**src/rtl/mem_hier_pkg.sv**
```systemverilog
// Shared definitions for the memory hierarchy below the 2-way cache.
//  - Default line-address and data widths.
//  - Controller state encodings (IDLE, WB, FETCH, DONE, REARM).
//  - Bit positions inside the 3-bit request signature {hit_miss, is_write, wback}.
//  - needs_fetch(): decides whether a request requires a refill read.
package mem_hier_pkg;

  localparam int DEF_ADDR_W = 5;
  localparam int DEF_DATA_W = 3;

  localparam logic [2:0] ST_IDLE  = 3'd0;
  localparam logic [2:0] ST_WB    = 3'd1;
  localparam logic [2:0] ST_FETCH = 3'd2;
  localparam logic [2:0] ST_DONE  = 3'd3;
  localparam logic [2:0] ST_REARM = 3'd4;

  localparam int SIG_HIT = 2;
  localparam int SIG_WR  = 1;
  localparam int SIG_WB  = 0;

  // Only a read miss brings a line back from RAM.
  function automatic logic needs_fetch(input logic hit, input logic is_write);
    return !hit && !is_write;
  endfunction

endpackage

```
**src/rtl/ram_array.sv**
```systemverilog
// Backing RAM: 2^ADDR_W words of DATA_W bits, no reset on contents.
// Ports:
//  clock  in   system clock
//  we     in   write enable, write commits on the posedge where we=1
//  waddr  in   write address
//  wdata  in   write data
//  raddr  in   read address, sampled every posedge
//  rdata  out  registered read data (mem[raddr] as of the last posedge)
module ram_array #(
  parameter int ADDR_W = 5,
  parameter int DATA_W = 3
) (
  input  logic              clock,
  input  logic              we,
  input  logic [ADDR_W-1:0] waddr,
  input  logic [DATA_W-1:0] wdata,
  input  logic [ADDR_W-1:0] raddr,
  output logic [DATA_W-1:0] rdata
);

  logic [DATA_W-1:0] mem [2**ADDR_W];

  // Write-first forwarding: a read of the address being written on the same
  // edge returns the new word, so a refill right after a write-back sees it.
  always_ff @(posedge clock) begin
    if (we) mem[waddr] <= wdata;
    if (we && (waddr == raddr)) rdata <= wdata;
    else                        rdata <= mem[raddr];
  end

endmodule

```
**src/rtl/ram_refill_ctrl.sv**
```systemverilog
// Memory-side controller behind the 2-way cache. Accepts one request per miss
// or write-back, performs an optional dirty-line write-back, an optional refill
// read, then pulses done for one cycle. Keeps saturating miss/write-back counts.
// Ports:
//  clock       in   system clock
//  reset_n     in   asynchronous active-low reset
//  req_n       in   active-low request level, held low while the cache waits
//  sig         in   {hit_miss, is_write, wback}
//  fetch_addr  in   line address to refill
//  wb_addr     in   dirty victim address
//  wb_data     in   dirty victim data
//  rd_data     out  refill word, valid while done=1 and held afterwards
//  done        out  one-cycle completion pulse
//  busy        out  high whenever the FSM is not in IDLE
//  miss_cnt    out  read misses serviced, saturating
//  wb_cnt      out  write-backs performed, saturating
module ram_refill_ctrl
  import mem_hier_pkg::*;
#(
  parameter int ADDR_W = DEF_ADDR_W,
  parameter int DATA_W = DEF_DATA_W,
  parameter int RD_LAT = 2,
  parameter int WR_LAT = 2,
  parameter int CNT_W  = 8
) (
  input  logic              clock,
  input  logic              reset_n,
  input  logic              req_n,
  input  logic [2:0]        sig,
  input  logic [ADDR_W-1:0] fetch_addr,
  input  logic [ADDR_W-1:0] wb_addr,
  input  logic [DATA_W-1:0] wb_data,
  output logic [DATA_W-1:0] rd_data,
  output logic              done,
  output logic              busy,
  output logic [CNT_W-1:0]  miss_cnt,
  output logic [CNT_W-1:0]  wb_cnt
);

  localparam int MAX_LAT = (RD_LAT > WR_LAT) ? RD_LAT : WR_LAT;
  localparam int LAT_W   = $clog2(MAX_LAT + 1);
  localparam logic [LAT_W-1:0] RD_LAST = LAT_W'(RD_LAT - 1);
  localparam logic [LAT_W-1:0] WR_LAST = LAT_W'(WR_LAT - 1);
  localparam logic [CNT_W-1:0] CNT_MAX = '1;

  logic [2:0]        state;
  logic [LAT_W-1:0]  lat_cnt;
  logic              fetch_q;
  logic [ADDR_W-1:0] fetch_addr_q;
  logic [ADDR_W-1:0] wb_addr_q;
  logic [DATA_W-1:0] wb_data_q;
  logic              armed;
  logic              ram_we;
  logic [ADDR_W-1:0] ram_raddr;
  logic [DATA_W-1:0] ram_rdata;

  // The write commits on the final WB cycle only, so a reset before that edge
  // leaves RAM untouched.
  assign ram_we = (state == ST_WB) && (lat_cnt == WR_LAST);

  // In IDLE the RAM already looks at the incoming address so its registered
  // output is valid from the first FETCH cycle, even with RD_LAT=1.
  assign ram_raddr = (state == ST_IDLE) ? fetch_addr : fetch_addr_q;

  assign busy = (state != ST_IDLE);

  ram_array #(
    .ADDR_W(ADDR_W),
    .DATA_W(DATA_W)
  ) u_ram (
    .clock(clock),
    .we   (ram_we),
    .waddr(wb_addr_q),
    .wdata(wb_data_q),
    .raddr(ram_raddr),
    .rdata(ram_rdata)
  );

  // Main FSM. done is registered from the DONE state, so it rises one edge
  // after the RAM work finishes. 'armed' blocks acceptance of a request that
  // was already held low across reset until req_n has been seen high once.
  always_ff @(posedge clock or negedge reset_n) begin
    if (!reset_n) begin
      state        <= ST_IDLE;
      lat_cnt      <= '0;
      fetch_q      <= 1'b0;
      fetch_addr_q <= '0;
      wb_addr_q    <= '0;
      wb_data_q    <= '0;
      armed        <= 1'b0;
      rd_data      <= '0;
      done         <= 1'b0;
      miss_cnt     <= '0;
      wb_cnt       <= '0;
    end else begin
      done <= 1'b0;
      if (req_n) armed <= 1'b1;
      case (state)
        ST_IDLE: begin
          if (!req_n && armed) begin
            fetch_q      <= needs_fetch(sig[SIG_HIT], sig[SIG_WR]);
            fetch_addr_q <= fetch_addr;
            wb_addr_q    <= wb_addr;
            wb_data_q    <= wb_data;
            lat_cnt      <= '0;
            if (sig[SIG_WB])                              state <= ST_WB;
            else if (needs_fetch(sig[SIG_HIT], sig[SIG_WR])) state <= ST_FETCH;
            else                                          state <= ST_REARM;
          end
        end
        ST_WB: begin
          if (lat_cnt == WR_LAST) begin
            lat_cnt <= '0;
            if (wb_cnt != CNT_MAX) wb_cnt <= wb_cnt + CNT_W'(1);
            state <= fetch_q ? ST_FETCH : ST_DONE;
          end else begin
            lat_cnt <= lat_cnt + LAT_W'(1);
          end
        end
        ST_FETCH: begin
          if (lat_cnt == RD_LAST) begin
            lat_cnt <= '0;
            rd_data <= ram_rdata;
            if (miss_cnt != CNT_MAX) miss_cnt <= miss_cnt + CNT_W'(1);
            state <= ST_DONE;
          end else begin
            lat_cnt <= lat_cnt + LAT_W'(1);
          end
        end
        ST_DONE: begin
          done  <= 1'b1;
          state <= ST_REARM;
        end
        ST_REARM: begin
          if (req_n) state <= ST_IDLE;
        end
        default: state <= ST_IDLE;
      endcase
    end
  end

endmodule

```
**config.mk**
```make
export PLATFORM = ihp-sg13g2
export DESIGN_NAME = ram_refill_ctrl
export DESIGN_NICKNAME = d
export VERILOG_FILES = /design/src/rtl/mem_hier_pkg.sv /design/src/rtl/ram_array.sv /design/src/rtl/ram_refill_ctrl.sv
export SDC_FILE = /design/constraint.sdc
export NUM_CORES = 1
export LEC_CHECK = 0
export BUFFER_PORTS_ARGS = -buffer_cell sg13g2_buf_2
export CAP_MARGIN = 5
export CORE_MARGIN = 20
export CORE_UTILIZATION = 40
export DETAILED_ROUTE_END_ITERATION = 12
export GPL_ROUTABILITY_DRIVEN = 0
export SLEW_MARGIN = 10
export SYNTH_ARGS = -nofsm -noshare
export SYNTH_HDL_FRONTEND = slang
export SYNTH_SLANG_ARGS = --single-unit
```
**constraint.sdc**
```tcl
create_clock -name clock -period 1.8 [get_ports clock]
set_clock_uncertainty 0.1 [all_clocks]
set_input_delay 0.09 -clock clock [delete_from_list [all_inputs] [get_ports clock]]
set_output_delay 0.09 -clock clock [all_outputs]
set_load 0.1 [all_outputs]
```
==> out/qor.yml, run 1 <==
status: "finished, violations left"
violations: "max-fanout violations"
ys_types: 34
cts_tree: "done"
start_kind: "register"
hold_violations: 0
core_um2: 29600
hold_path_class: "input pin to register"
ir_drop_uv: 8220
place_area_um2: 13300
syn-cell-area_um2: 12200
clkPwrFrac_pct: 28.7
htreeDepth: 5
area.sequential_um2: 6910
yosys.area.top_type: "dfrbpq_1"
clk_path_buf_depth: 3
syn_avg_cell_area_um2: 23.7
wl_metal4_um: 205
worstPathArrival_ns: 1.68
port_buffers: 39
dieHeight_um: 215
setup_ws_ns: 0.252
n_fill_cell: 1602
routed_wl_mm: 21.2
insertion_delay_ns: 0.37
die_w_um: 215
ctsHoldBuffers: 21
rsz0062_at_grt: "false"
maxClockFrequency_mhz: 646
final_cell_area_um2: 15200
ant_nets: 0
via_count: 4348
dp_hpwl_mm: 15.8
switching_share_pct: 24.4
grt_max_degree: 17
worstPathRequired_ns: 1.94
cp_cell_sequence: "buf_4 -> buf_1 -> buf_1 -> o21ai_1 -> mux4_1 -> mux4_1 -> o21ai_1"
post-route-util_pct: 51.4
multi_input_area_um2: 4970
switchingPower_mw: 3.19
pwr-share-seq_pct: 47.2
finalPower_mw: 13.1
fin_tns_setup_ns: 0
setup_viol: 0
final.min_clock_period_ns: 1.55
max_stage_delay_ns: 0.23
grtUsageTotal_pct: 6.30
cts_setup_buffers: 0
viasPerCell: 5.79
tightest_slew_ns: 0.360
diodes: 0
min-delay-start: "wb_addr[3]"
drtPass1Iterations: 4
initial_core_util_pct: 41.2
nets: 759
dp_slack_ns: 0.272
numClockSinks: 141
finalCritPeriodShare_pct: 86.0
std_cell_rows: 45
gr-total-overflow: 0
slew_viol_final: 0
cts_made_buffers: 49
worstPathMaxFanout: 8
yosys.area.top_type_share_pct: 56.5
cts-root-buf: "buf_8"
synth_ff_type: "dfrbpq_1"
synth_area_leaders: "dfrbpq_1 (57%), mux2_1 (23%), mux4_1 (4.1%)"
p_leak_nw: 1010
synthTopCellsByCount: "mux2_1 (156), dfrbpq_1 (141), nand2_1 (27)"
cp_slowest_cell: "mux4_1"
metal2_length_mm: 11.6
final_cells: 751
cp_top_family: "buffers and inverters"
p_per_area_nw_per_um2: 860
yosysWarningCount: 1
syn_inst: 516
antenna_found_initial: 0
layout-area-overhead-vs-synth_pct: 24.7
holdWs_ns: 0.178
wl_per_cell_um: 28.2
dpl.cell_count: 668
wl_metal3_mm: 9.36
path_class: "register to register"
cp_num_buf_inv: 3
end_kind: "register"
synth-seq-cells: 141
max_slew_margin_pct: 85.7
drv_fanout: 1
postCtsResizedCells: 0
maxCapViolations: 0
grt_pass1_vias: 4778
drive_above_1_share_pct: 14.2
dieArea_um2: 46100
synth.most_common_cell: "mux2_1"
drt-initial-drc-count: 124
cts.clk_slew.worst_paths_ns: 0.02
grt_pass1_wl_mm: 32.9
ios: 40
drc: 0
seq_area_frac_synth_pct: 56.5
combPwrFrac_pct: 24.2
n_tap_cell: 0
internal-power_mw: 9.91
placed cells by master (no fill, tap or decap), types with 2 or more instances in the layout:
cell,synthesis,routed
nand4_1,2,2
mux2_1,156,156
or3_1,2,2
xnor2_1,8,8
buf_16,0,16
xor2_1,5,5
nor2_1,20,20
buf_8,2,33
nand2b_1,19,19
nor2b_1,8,8
nor3_1,5,5
nor2_2,3,3
a21oi_1,4,4
o21ai_1,19,19
mux4_1,13,13
dlygate4sd3_1,0,21
nand3_1,11,11
nor3_2,5,5
or2_1,5,5
buf_1,17,41
inv_1,5,18
tiehi,1,101
nor2b_2,2,2
or4_1,3,3
and2_1,5,5
a22oi_1,6,6
nand2b_2,3,3
nand2_1,27,27
buf_2,7,41
dfrbpq_1,141,141
nand2_2,3,3
power groups by stage:
stage	clock network (mW)	registers (mW)	logic [mW]
detailed placement	0	6.23	3.11
global placement	0	6.20	3.06
floorplan	0	6.32	2.28
global route	3.94	6.29	3.40
CTS	3.80	6.20	3.17
finish	3.75	6.18	3.17
routing by layer:
metal	GRT usage, %	vias up	part of all wire [%]
Metal1	-	2320	-
Metal2	15.4	1971	55
Metal3	10.4	55	44
Metal4	0	2	0.97
Metal5	0	-	0.033
cell families (layout without fill, tap and decap cells):
group	Yosys count	after routing	share of synthesized area (%)
AND/OR/NAND/NOR	125	125	9.43
flip-flops	141	141	56.5
buffers and inverters	36	171	2.73
multiplexers	169	169	27.2
other	1	101	0.0594
XOR/XNOR	13	13	1.54
AO/OA/AOI/OAI	31	31	2.46
path summary, 6_finish.rpt:
kind / end / slack [ns] / cells after the start
setup / recovery: rd_data[2]$_DFFE_PN0P_ / 0.25 / 7
hold / removal: wb_addr_q[3]$_DFFE_PN0P_ / 0.18 / 3
setup reg to reg: rd_data[2]$_DFFE_PN0P_ / 0.25 / 7
hold reg to reg: rd_data[2]$_DFFE_PN0P_ / 0.18 / 2
max in group asynchronous: wb_addr_q[0]$_DFFE_PN0P_ / 0.85 / 4
min in group asynchronous: miss_cnt[5]$_DFFE_PN0P_ / 0.23 / 2
worst reg2reg max path, stage by stage (launching register included):
cell	delay, ns
dfrbpq_1	0.19
buf_4	0.13
buf_1	0.20
buf_1	0.17
o21ai_1	0.10
mux4_1	0.23
mux4_1	0.22
o21ai_1	0.08
sequential cells by signal, indices dropped and copies added (netlist names), named ones only:
name          cells
armed             1
fetch_q           1
fetch_addr_q      5
u_ram.mem        96
wb_data_q         3
wb_cnt            8
wb_addr_q         5
miss_cnt          8
rd_data           3
state             3
lat_cnt           2
done              1
area by class of cell:
cell class	instances	area share, %
clock buffer	49	9.87
inverter	5	0.179
tie	101	4.81
multi-input combinational	338	32.6
sequential	141	45.3
clock inverter	13	0.464
timing repair buffer	104	6.74
No activity file was read; power rests on OpenSTA's default activity.
==> run 2: changes to the inputs <==
Settings changed: CORE_UTILIZATION 40 to 60, PLACE_DENSITY from default to 0.82.
==> run 2 against run 1 <==
Compared with the run above:
- the run still ends with max-fanout violations unresolved
- die area down 28%
- critical path depth fell by 1
- sequential power grew 1%
- via count rose by 6.2%
- cell area shrank 0.23%
- global-route usage up 3.1 points
- flip-flop and latch count unchanged
==> out/qor.yml, run 2 (synthesis results as in run 1) <==
status: "finished, violations left"  # unchanged
violations: "max-fanout violations"  # unchanged
grt_pass1_vias: 4998  # was 4778
pwr-share-seq_pct: 47.2  # about the same
max_stage_delay_ns: 0.40  # was 0.23 ns
dieHeight_um: 183  # was 215 µm
core_um2: 19900  # was 29600 µm²
cp_slowest_cell: "dlygate4sd3_1"  # was mux4_1
maxClockFrequency_mhz: 610  # was 646 MHz
fin_tns_setup_ns: 0  # unchanged
grt_pass1_wl_mm: 35.8  # was 32.9 mm
cts_made_buffers: 49  # unchanged
port_buffers: 39  # unchanged
cts_setup_buffers: 0  # unchanged
ff2ff_path_depth: 6  # was 7
combPwrFrac_pct: 24.1  # was 24.2%
final_common_cell: "mux2_1"  # unchanged
area.sequential_um2: 6910  # unchanged
ir_drop_uv: 9220  # was 8220 µV
multi_input_area_um2: 4970  # unchanged
htreeDepth: 5  # unchanged
drtPass1Iterations: 4  # unchanged
worstReg2RegEnd: "state[1]$_DFFE_PN0P_"  # was rd_data[2]$_DFFE_PN0P_
viasPerCell: 6.19  # was 5.79
via_count: 4618  # was 4348
cts.clk_slew.worst_paths_ns: 0.02  # about the same
insertion_delay_ns: 0.37  # about the same
internal-power_mw: 9.90  # was 9.91 mW
worstPathArrival_ns: 1.76  # was 1.68 ns
n_tap_cell: 0  # unchanged
path_class: "register to register"  # unchanged
start_kind: "register"  # unchanged
r2r_slack_ns: 0.16  # was 0.25 ns
worstPathMaxFanout: 7  # was 8
critPathCapture: "state[1]$_DFFE_PN0P_"  # was rd_data[2]$_DFFE_PN0P_
postCtsResizedCells: 0  # unchanged
grt_max_degree: 17  # unchanged
hold_path_class: "input pin to register"  # unchanged
largest_register_ffs: 96  # unchanged
final_cell_mix: "mux2_1 (156), dfrbpq_1 (141), tiehi (101), buf_2 (42), buf_1 (36)"  # was mux2_1 (156), dfrbpq_1 (141), tiehi (101), buf_2 (41), buf_1 (41)
wl_per_cell_um: 30.6  # was 28.2 µm
hold_violations: 0  # unchanged
max_slew_margin_pct: 83.1  # was 85.7%
numClockSinks: 141  # unchanged
final_cell_area_um2: 15200  # about the same
r2r_start: "state[0]$_DFFE_PN0P_"
regMostFlops: "u_ram.mem"  # unchanged
cp_cell_sequence: "nor3_2 -> inv_1 -> nor2_1 -> nand2_1 -> dlygate4sd3_1 -> a22oi_1"  # was buf_4 -> buf_1 -> buf_1 -> o21ai_1 -> mux4_1 -> mux4_1 -> o21ai_1
drc: 0  # unchanged
top_regs: "u_ram.mem: 96 flops, miss_cnt: 8 flops, wb_cnt: 8 flops"  # unchanged
clkPwrFrac_pct: 28.7  # about the same
final.min_clock_period_ns: 1.64  # was 1.55 ns
place_area_um2: 13300  # about the same
finalCritPeriodShare_pct: 91.1  # was 86.0%
gr-total-overflow: 0  # unchanged
crit_start: "state[0]$_DFFE_PN0P_"
n_fill_cell: 680  # was 1602
initial_core_util_pct: 61.5  # was 41.2%
p_leak_nw: 430  # was 1010 nW
dieArea_um2: 33400  # was 46100 µm²
p_per_area_nw_per_um2: 872  # was 860 nW/µm²
switching_share_pct: 25.3  # was 24.4%
drt-initial-drc-count: 364  # was 124
slew_viol_final: 0  # unchanged
switchingPower_mw: 3.35  # was 3.19 mW
nets: 754  # was 759
antenna_found_initial: 0  # unchanged
die_w_um: 183  # was 215 µm
dp_hpwl_mm: 15.7  # was 15.8 mm
setup_viol: 0  # unchanged
end_kind: "register"  # unchanged
clk_path_buf_depth: 3  # unchanged
worstPathRequired_ns: 1.92  # was 1.94 ns
grtUsageTotal_pct: 9.37  # was 6.30%
maxCapViolations: 0  # unchanged
layout-area-overhead-vs-synth_pct: 24.4  # was 24.7%
diodes: 0  # unchanged
cts_tree: "done"  # unchanged
routed_wl_mm: 22.8  # was 21.2 mm
rsz0062_at_grt: "false"  # unchanged
drv_fanout: 1  # unchanged
drive_above_1_share_pct: 14.5  # was 14.2%
ios: 40  # unchanged
ant_nets: 0  # unchanged
cts-root-buf: "buf_8"  # unchanged
tightest_slew_ns: 0.425  # was 0.360 ns
std_cell_rows: 37  # was 45
[run 2: cell count changes in the layout (fill, tap and decap cells not counted), sizes merged]
cell | previous run | this run
buf | 132 | 128
dlygate4sd3 | 21 | 20
[run 2: per-layer routing]
layer | track usage [%] | wire length, µm | vias to the layer above
Metal3 | 13.8 | 9360 | 147
Metal4 | 0.567 | 1050 | 0
Metal1 | - | - | 2305
Metal2 | 24.4 | 12400 | 2166
Metal5 | 0 | 0 | -
[run 2: layout make-up]
class                   instances  area share [%]
flip-flops and latches        141            45.4
multi-input cells             338            32.7
clock buffers                  49            9.89
repair buffers                 99            6.53
tie cells                     101            4.82
clock inverters                13           0.465
inverters                       5           0.179
[run 2: repair_timing]
action	CTS	global route
hold endpoints to repair	24	0
hold buffers	20	0
endpoints found under the setup margin	0	0
[run 2: through the flow]
step           hold WS [ns]  setup slack, ns  total power, mW  utilization [%]  cells
3_3_place_gp          0.179            0.293             9.20             66.9    664
5_1_grt               0.163           0.0867             13.7             76.5    746
3_5_place_dp          0.182            0.251             9.34             66.9    664
6_report              0.186            0.160             13.3             76.5    746
2_1_floorplan        0.0870            0.414             8.60                -    616
4_1_cts               0.155            0.226             13.2             76.5    746
[run 2: how the worst min path moves through the flow]
| stage | depth (start not counted) | slack [ns] | startpoint | end |
|---|---|---|---|---|
| CTS | 3 | 0.15 | wb_addr[0] | wb_addr_q[0]$_DFFE_PN0P_ |
| finish | 3 | 0.19 | wb_addr[4] | wb_addr_q[4]$_DFFE_PN0P_ |
| global placement | 1 | 0.18 | miss_cnt[5]$_DFFE_PN0P_ | miss_cnt[5]$_DFFE_PN0P_ |
| detailed placement | 1 | 0.18 | miss_cnt[5]$_DFFE_PN0P_ | miss_cnt[5]$_DFFE_PN0P_ |
| floorplan | 0 | 0.09 | reset_n | armed$_DFFE_PN0P_ |
| global route | 3 | 0.16 | wb_data[0] | wb_data_q[0]$_DFFE_PN0P_ |
[run 2: power by group through the flow]
stage	Clock (mW)	Sequential, mW	Combinational (mW)
final	3.81	6.26	3.19
after CTS	3.81	6.25	3.14
after floorplan	0	6.32	2.28
after global placement	0	6.23	2.98
after detailed placement	0	6.27	3.07
after global routing	3.97	6.34	3.39
[run 2: worst max-delay path: cells and delay by family (launching register included)]
| kind | cells | cell delay, ns |
|---|---|---|
| buffers and inverters | 2 | 0.53 |
| AO/OA/AOI/OAI | 1 | 0.09 |
| AND/OR/NAND/NOR | 3 | 0.54 |
| flip-flops | 1 | 0.23 |
==> run 3: changes to the inputs <==
Settings changed: ABC_AREA from default to 1.
==> run 3 against run 2 <==
Compared with the run above:
- the run still ends with max-fanout violations unresolved
- first-iteration DRC count up 30%
- core utilization up 0.73 points
- die area up 0.94%
- non-clock buffer count increased by 13
- critical path depth rose by 1
- flip-flop and latch count stayed put
- sequential share of layout area decreased by 0.73 points
- largest power group unchanged
- highest routed layer unchanged
==> out/qor.yml, run 3 <==
yosys.area.top_type: "dfrbpq_1"  # unchanged
core_um2: 20000  # was 19900 µm²
diodes: 0  # unchanged
drive_above_1_share_pct: 13.8  # was 14.5%
top_regs: "u_ram.mem: 96 flops, miss_cnt: 8 flops, wb_cnt: 8 flops"  # unchanged
path_class: "register to register"  # unchanged
cp_slowest_cell: "nor3_2"  # was dlygate4sd3_1
p_leak_nw: 398  # was 430 nW
max_slew_margin_pct: 84.5  # was 83.1%
cts_tree: "done"  # unchanged
gr-total-overflow: 0  # unchanged
insertion_delay_ns: 0.37  # about the same
crit_path_frequent_cell: "nand2_2"
rsz0062_at_grt: "false"  # unchanged
setup_viol: 0  # unchanged
syn-cell-area_um2: 12400  # was 12200 µm²
nets: 1036  # was 754
ir_drop_uv: 18200  # was 9220 µV
drtPass1Iterations: 5  # was 4
dieArea_um2: 33700  # was 33400 µm²
hold_violations: 0  # unchanged
synth.most_common_cell: "nand2_1"  # was mux2_1
maxClockFrequency_mhz: 631  # was 610 MHz
layout-area-overhead-vs-synth_pct: 25.0  # was 24.4%
final.min_clock_period_ns: 1.58  # was 1.64 ns
synthTopCellsByCount: "nand2_1 (204), dfrbpq_1 (141), o21ai_1 (118)"  # was mux2_1 (156), dfrbpq_1 (141), nand2_1 (27)
synth_area_leaders: "dfrbpq_1 (56%), nand2_1 (12%), o21ai_1 (8.7%)"  # was dfrbpq_1 (57%), mux2_1 (23%), mux4_1 (4.1%)
end_kind: "register"  # unchanged
largest_register_ffs: 96  # unchanged
slew_viol_final: 0  # unchanged
numClockSinks: 141  # unchanged
yosysWarningCount: 1  # unchanged
finalPower_mw: 13.4  # was 13.3 mW
grtUsageTotal_pct: 10.1  # was 9.37%
cts-root-buf: "buf_8"  # unchanged
routed_wl_mm: 24.8  # was 22.8 mm
final_common_cell: "nand2_1"  # was mux2_1
synth-seq-cells: 141  # unchanged
syn_avg_cell_area_um2: 15.6  # was 23.7 µm²
grt_max_degree: 17  # unchanged
maxCapViolations: 0  # unchanged
cp_cell_sequence: "inv_4 -> nand3_1 -> nor2_2 -> nand2_2 -> nor3_2 -> nand2_2 -> o21ai_1"  # was nor3_2 -> inv_1 -> nor2_1 -> nand2_1 -> dlygate4sd3_1 -> a22oi_1
fin_tns_setup_ns: 0  # unchanged
die_w_um: 184  # was 183 µm
ant_nets: 0  # unchanged
cts_made_buffers: 49  # unchanged
violations: "max-fanout violations"  # unchanged
port_buffers: 39  # unchanged
via_count: 6099  # was 4618
wl_per_cell_um: 24.1  # was 30.6 µm
tightest_slew_ns: 0.388  # was 0.425 ns
drt-initial-drc-count: 474  # was 364
drc: 0  # unchanged
syn_inst: 791  # was 516
postCtsResizedCells: 0  # unchanged
ios: 40  # unchanged
antenna_found_initial: 0  # unchanged
seq_area_frac_synth_pct: 55.9  # was 56.5%
holdWs_ns: 0.0373  # was 0.186 ns
drv_fanout: 1  # unchanged
ys_types: 26  # was 34
cts.clk_slew.worst_paths_ns: 0.02  # about the same
final_cell_mix: "nand2_1 (204), dfrbpq_1 (141), o21ai_1 (118), tiehi (101), nand3_1 (71)"  # was mux2_1 (156), dfrbpq_1 (141), tiehi (101), buf_2 (42), buf_1 (36)
dieHeight_um: 184  # was 183 µm
hold_path_class: "input pin to register"  # unchanged
std_cell_rows: 37  # unchanged
p_per_area_nw_per_um2: 869  # was 872 nW/µm²
htreeDepth: 5  # unchanged
worstPathRequired_ns: 1.93  # was 1.92 ns
clk_path_buf_depth: 3  # unchanged
regMostFlops: "u_ram.mem"  # unchanged
max_stage_delay_ns: 0.29  # was 0.40 ns
synth_ff_type: "dfrbpq_1"  # unchanged
viasPerCell: 5.93  # was 6.19
n_tap_cell: 0  # unchanged
grt_pass1_wl_mm: 39.2  # was 35.8 mm
start_kind: "register"  # unchanged
worstPathArrival_ns: 1.71  # was 1.76 ns
dp_hpwl_mm: 17.4  # was 15.7 mm
grt_pass1_vias: 5903  # was 4998
worstPathMaxFanout: 6  # was 7
finalCritPeriodShare_pct: 88.0  # was 91.1%
initial_core_util_pct: 61.8  # was 61.5%
yosys.area.top_type_share_pct: 55.9  # was 56.5%
status: "finished, violations left"  # unchanged
==> run 3: area by class of cell <==
type                            instances  area, µm²
Multi-Input combinational cell        556       4850
Clock buffer                           49       1500
Inverter                               56        319
Tie cell                              101        733
Fill cell                             798       4550
Clock inverter                         13       70.8
Timing Repair Buffer                  112       1060
Sequential cell                       141       6910
==> run 3: metal layers <==
metal   up-vias  wire length, µm  part of all wire, %  track usage [%]
Metal5        -                0                    0                0
Metal4        0             1610                  6.5            0.174
Metal3      281             9850                   40             14.2
Metal2     2776            13400                   54             27.7
Metal1     3042                -                    -                -
==> run 3: cell families after synthesis <==
family,after synthesis,synth area share [%]
buf+inv,93,4.81
simple gates,404,27.4
compound gates,139,10.2
xor+xnor,9,1.06
flops,141,55.9
other cells,1,0.0587
mux,4,0.587
==> run 3: path summary, 6_finish.rpt <==
kind | start | endpoint | slack [ns] | depth (start not counted)
setup / recovery | state[2]$_DFFE_PN0P_ | u_ram.mem[7][1]$_DFFE_PP_ | 0.22 | 7
hold / removal | sig[2] | state[2]$_DFFE_PN0P_ | 0.04 | 5
setup reg to reg | state[2]$_DFFE_PN0P_ | u_ram.mem[7][1]$_DFFE_PP_ | 0.22 | 7
hold reg to reg | lat_cnt[1]$_DFFE_PN0P_ | lat_cnt[1]$_DFFE_PN0P_ | 0.17 | 1
max in group asynchronous | reset_n | miss_cnt[0]$_DFFE_PN0P_ | 0.85 | 4
min in group asynchronous | reset_n | lat_cnt[0]$_DFFE_PN0P_ | 0.21 | 2
==> run 3: where the power goes <==
group / internal [mW] / switching (mW) / total (mW)
logic: 1.07 / 2.29 / 3.36
clock network: 2.65 / 1.13 / 3.79
registers: 5.78 / 0.504 / 6.29
total: 9.50 / 3.93 / 13.4
==> run 3: worst max-delay path, delay by kind of cell (launching register included) <==
family | cells | cell delay [ns]
and+or+nand+nor | 5 | 0.94
AOI/OAI and AO/OA | 1 | 0.13
buffers and inverters | 1 | 0.04
DFF | 1 | 0.23
==> run 3: through the flow <==
step                instances  area [µm²]  utilization (%)  setup slack (ns)
finish                   1028       15500             77.2             0.216
detailed placement        947       13600             67.8             0.261
CTS                      1028       15500             77.2             0.218
global placement          947       13600             67.8             0.377
floorplan                 891       13100                -             0.206
global route             1028       15500             77.2            0.0793
==> run 3: repair_timing <==
action,4_1_cts,5_1_grt
endpoints found under the hold margin,26,0
hold buffers,19,0
setup buffers,0,0
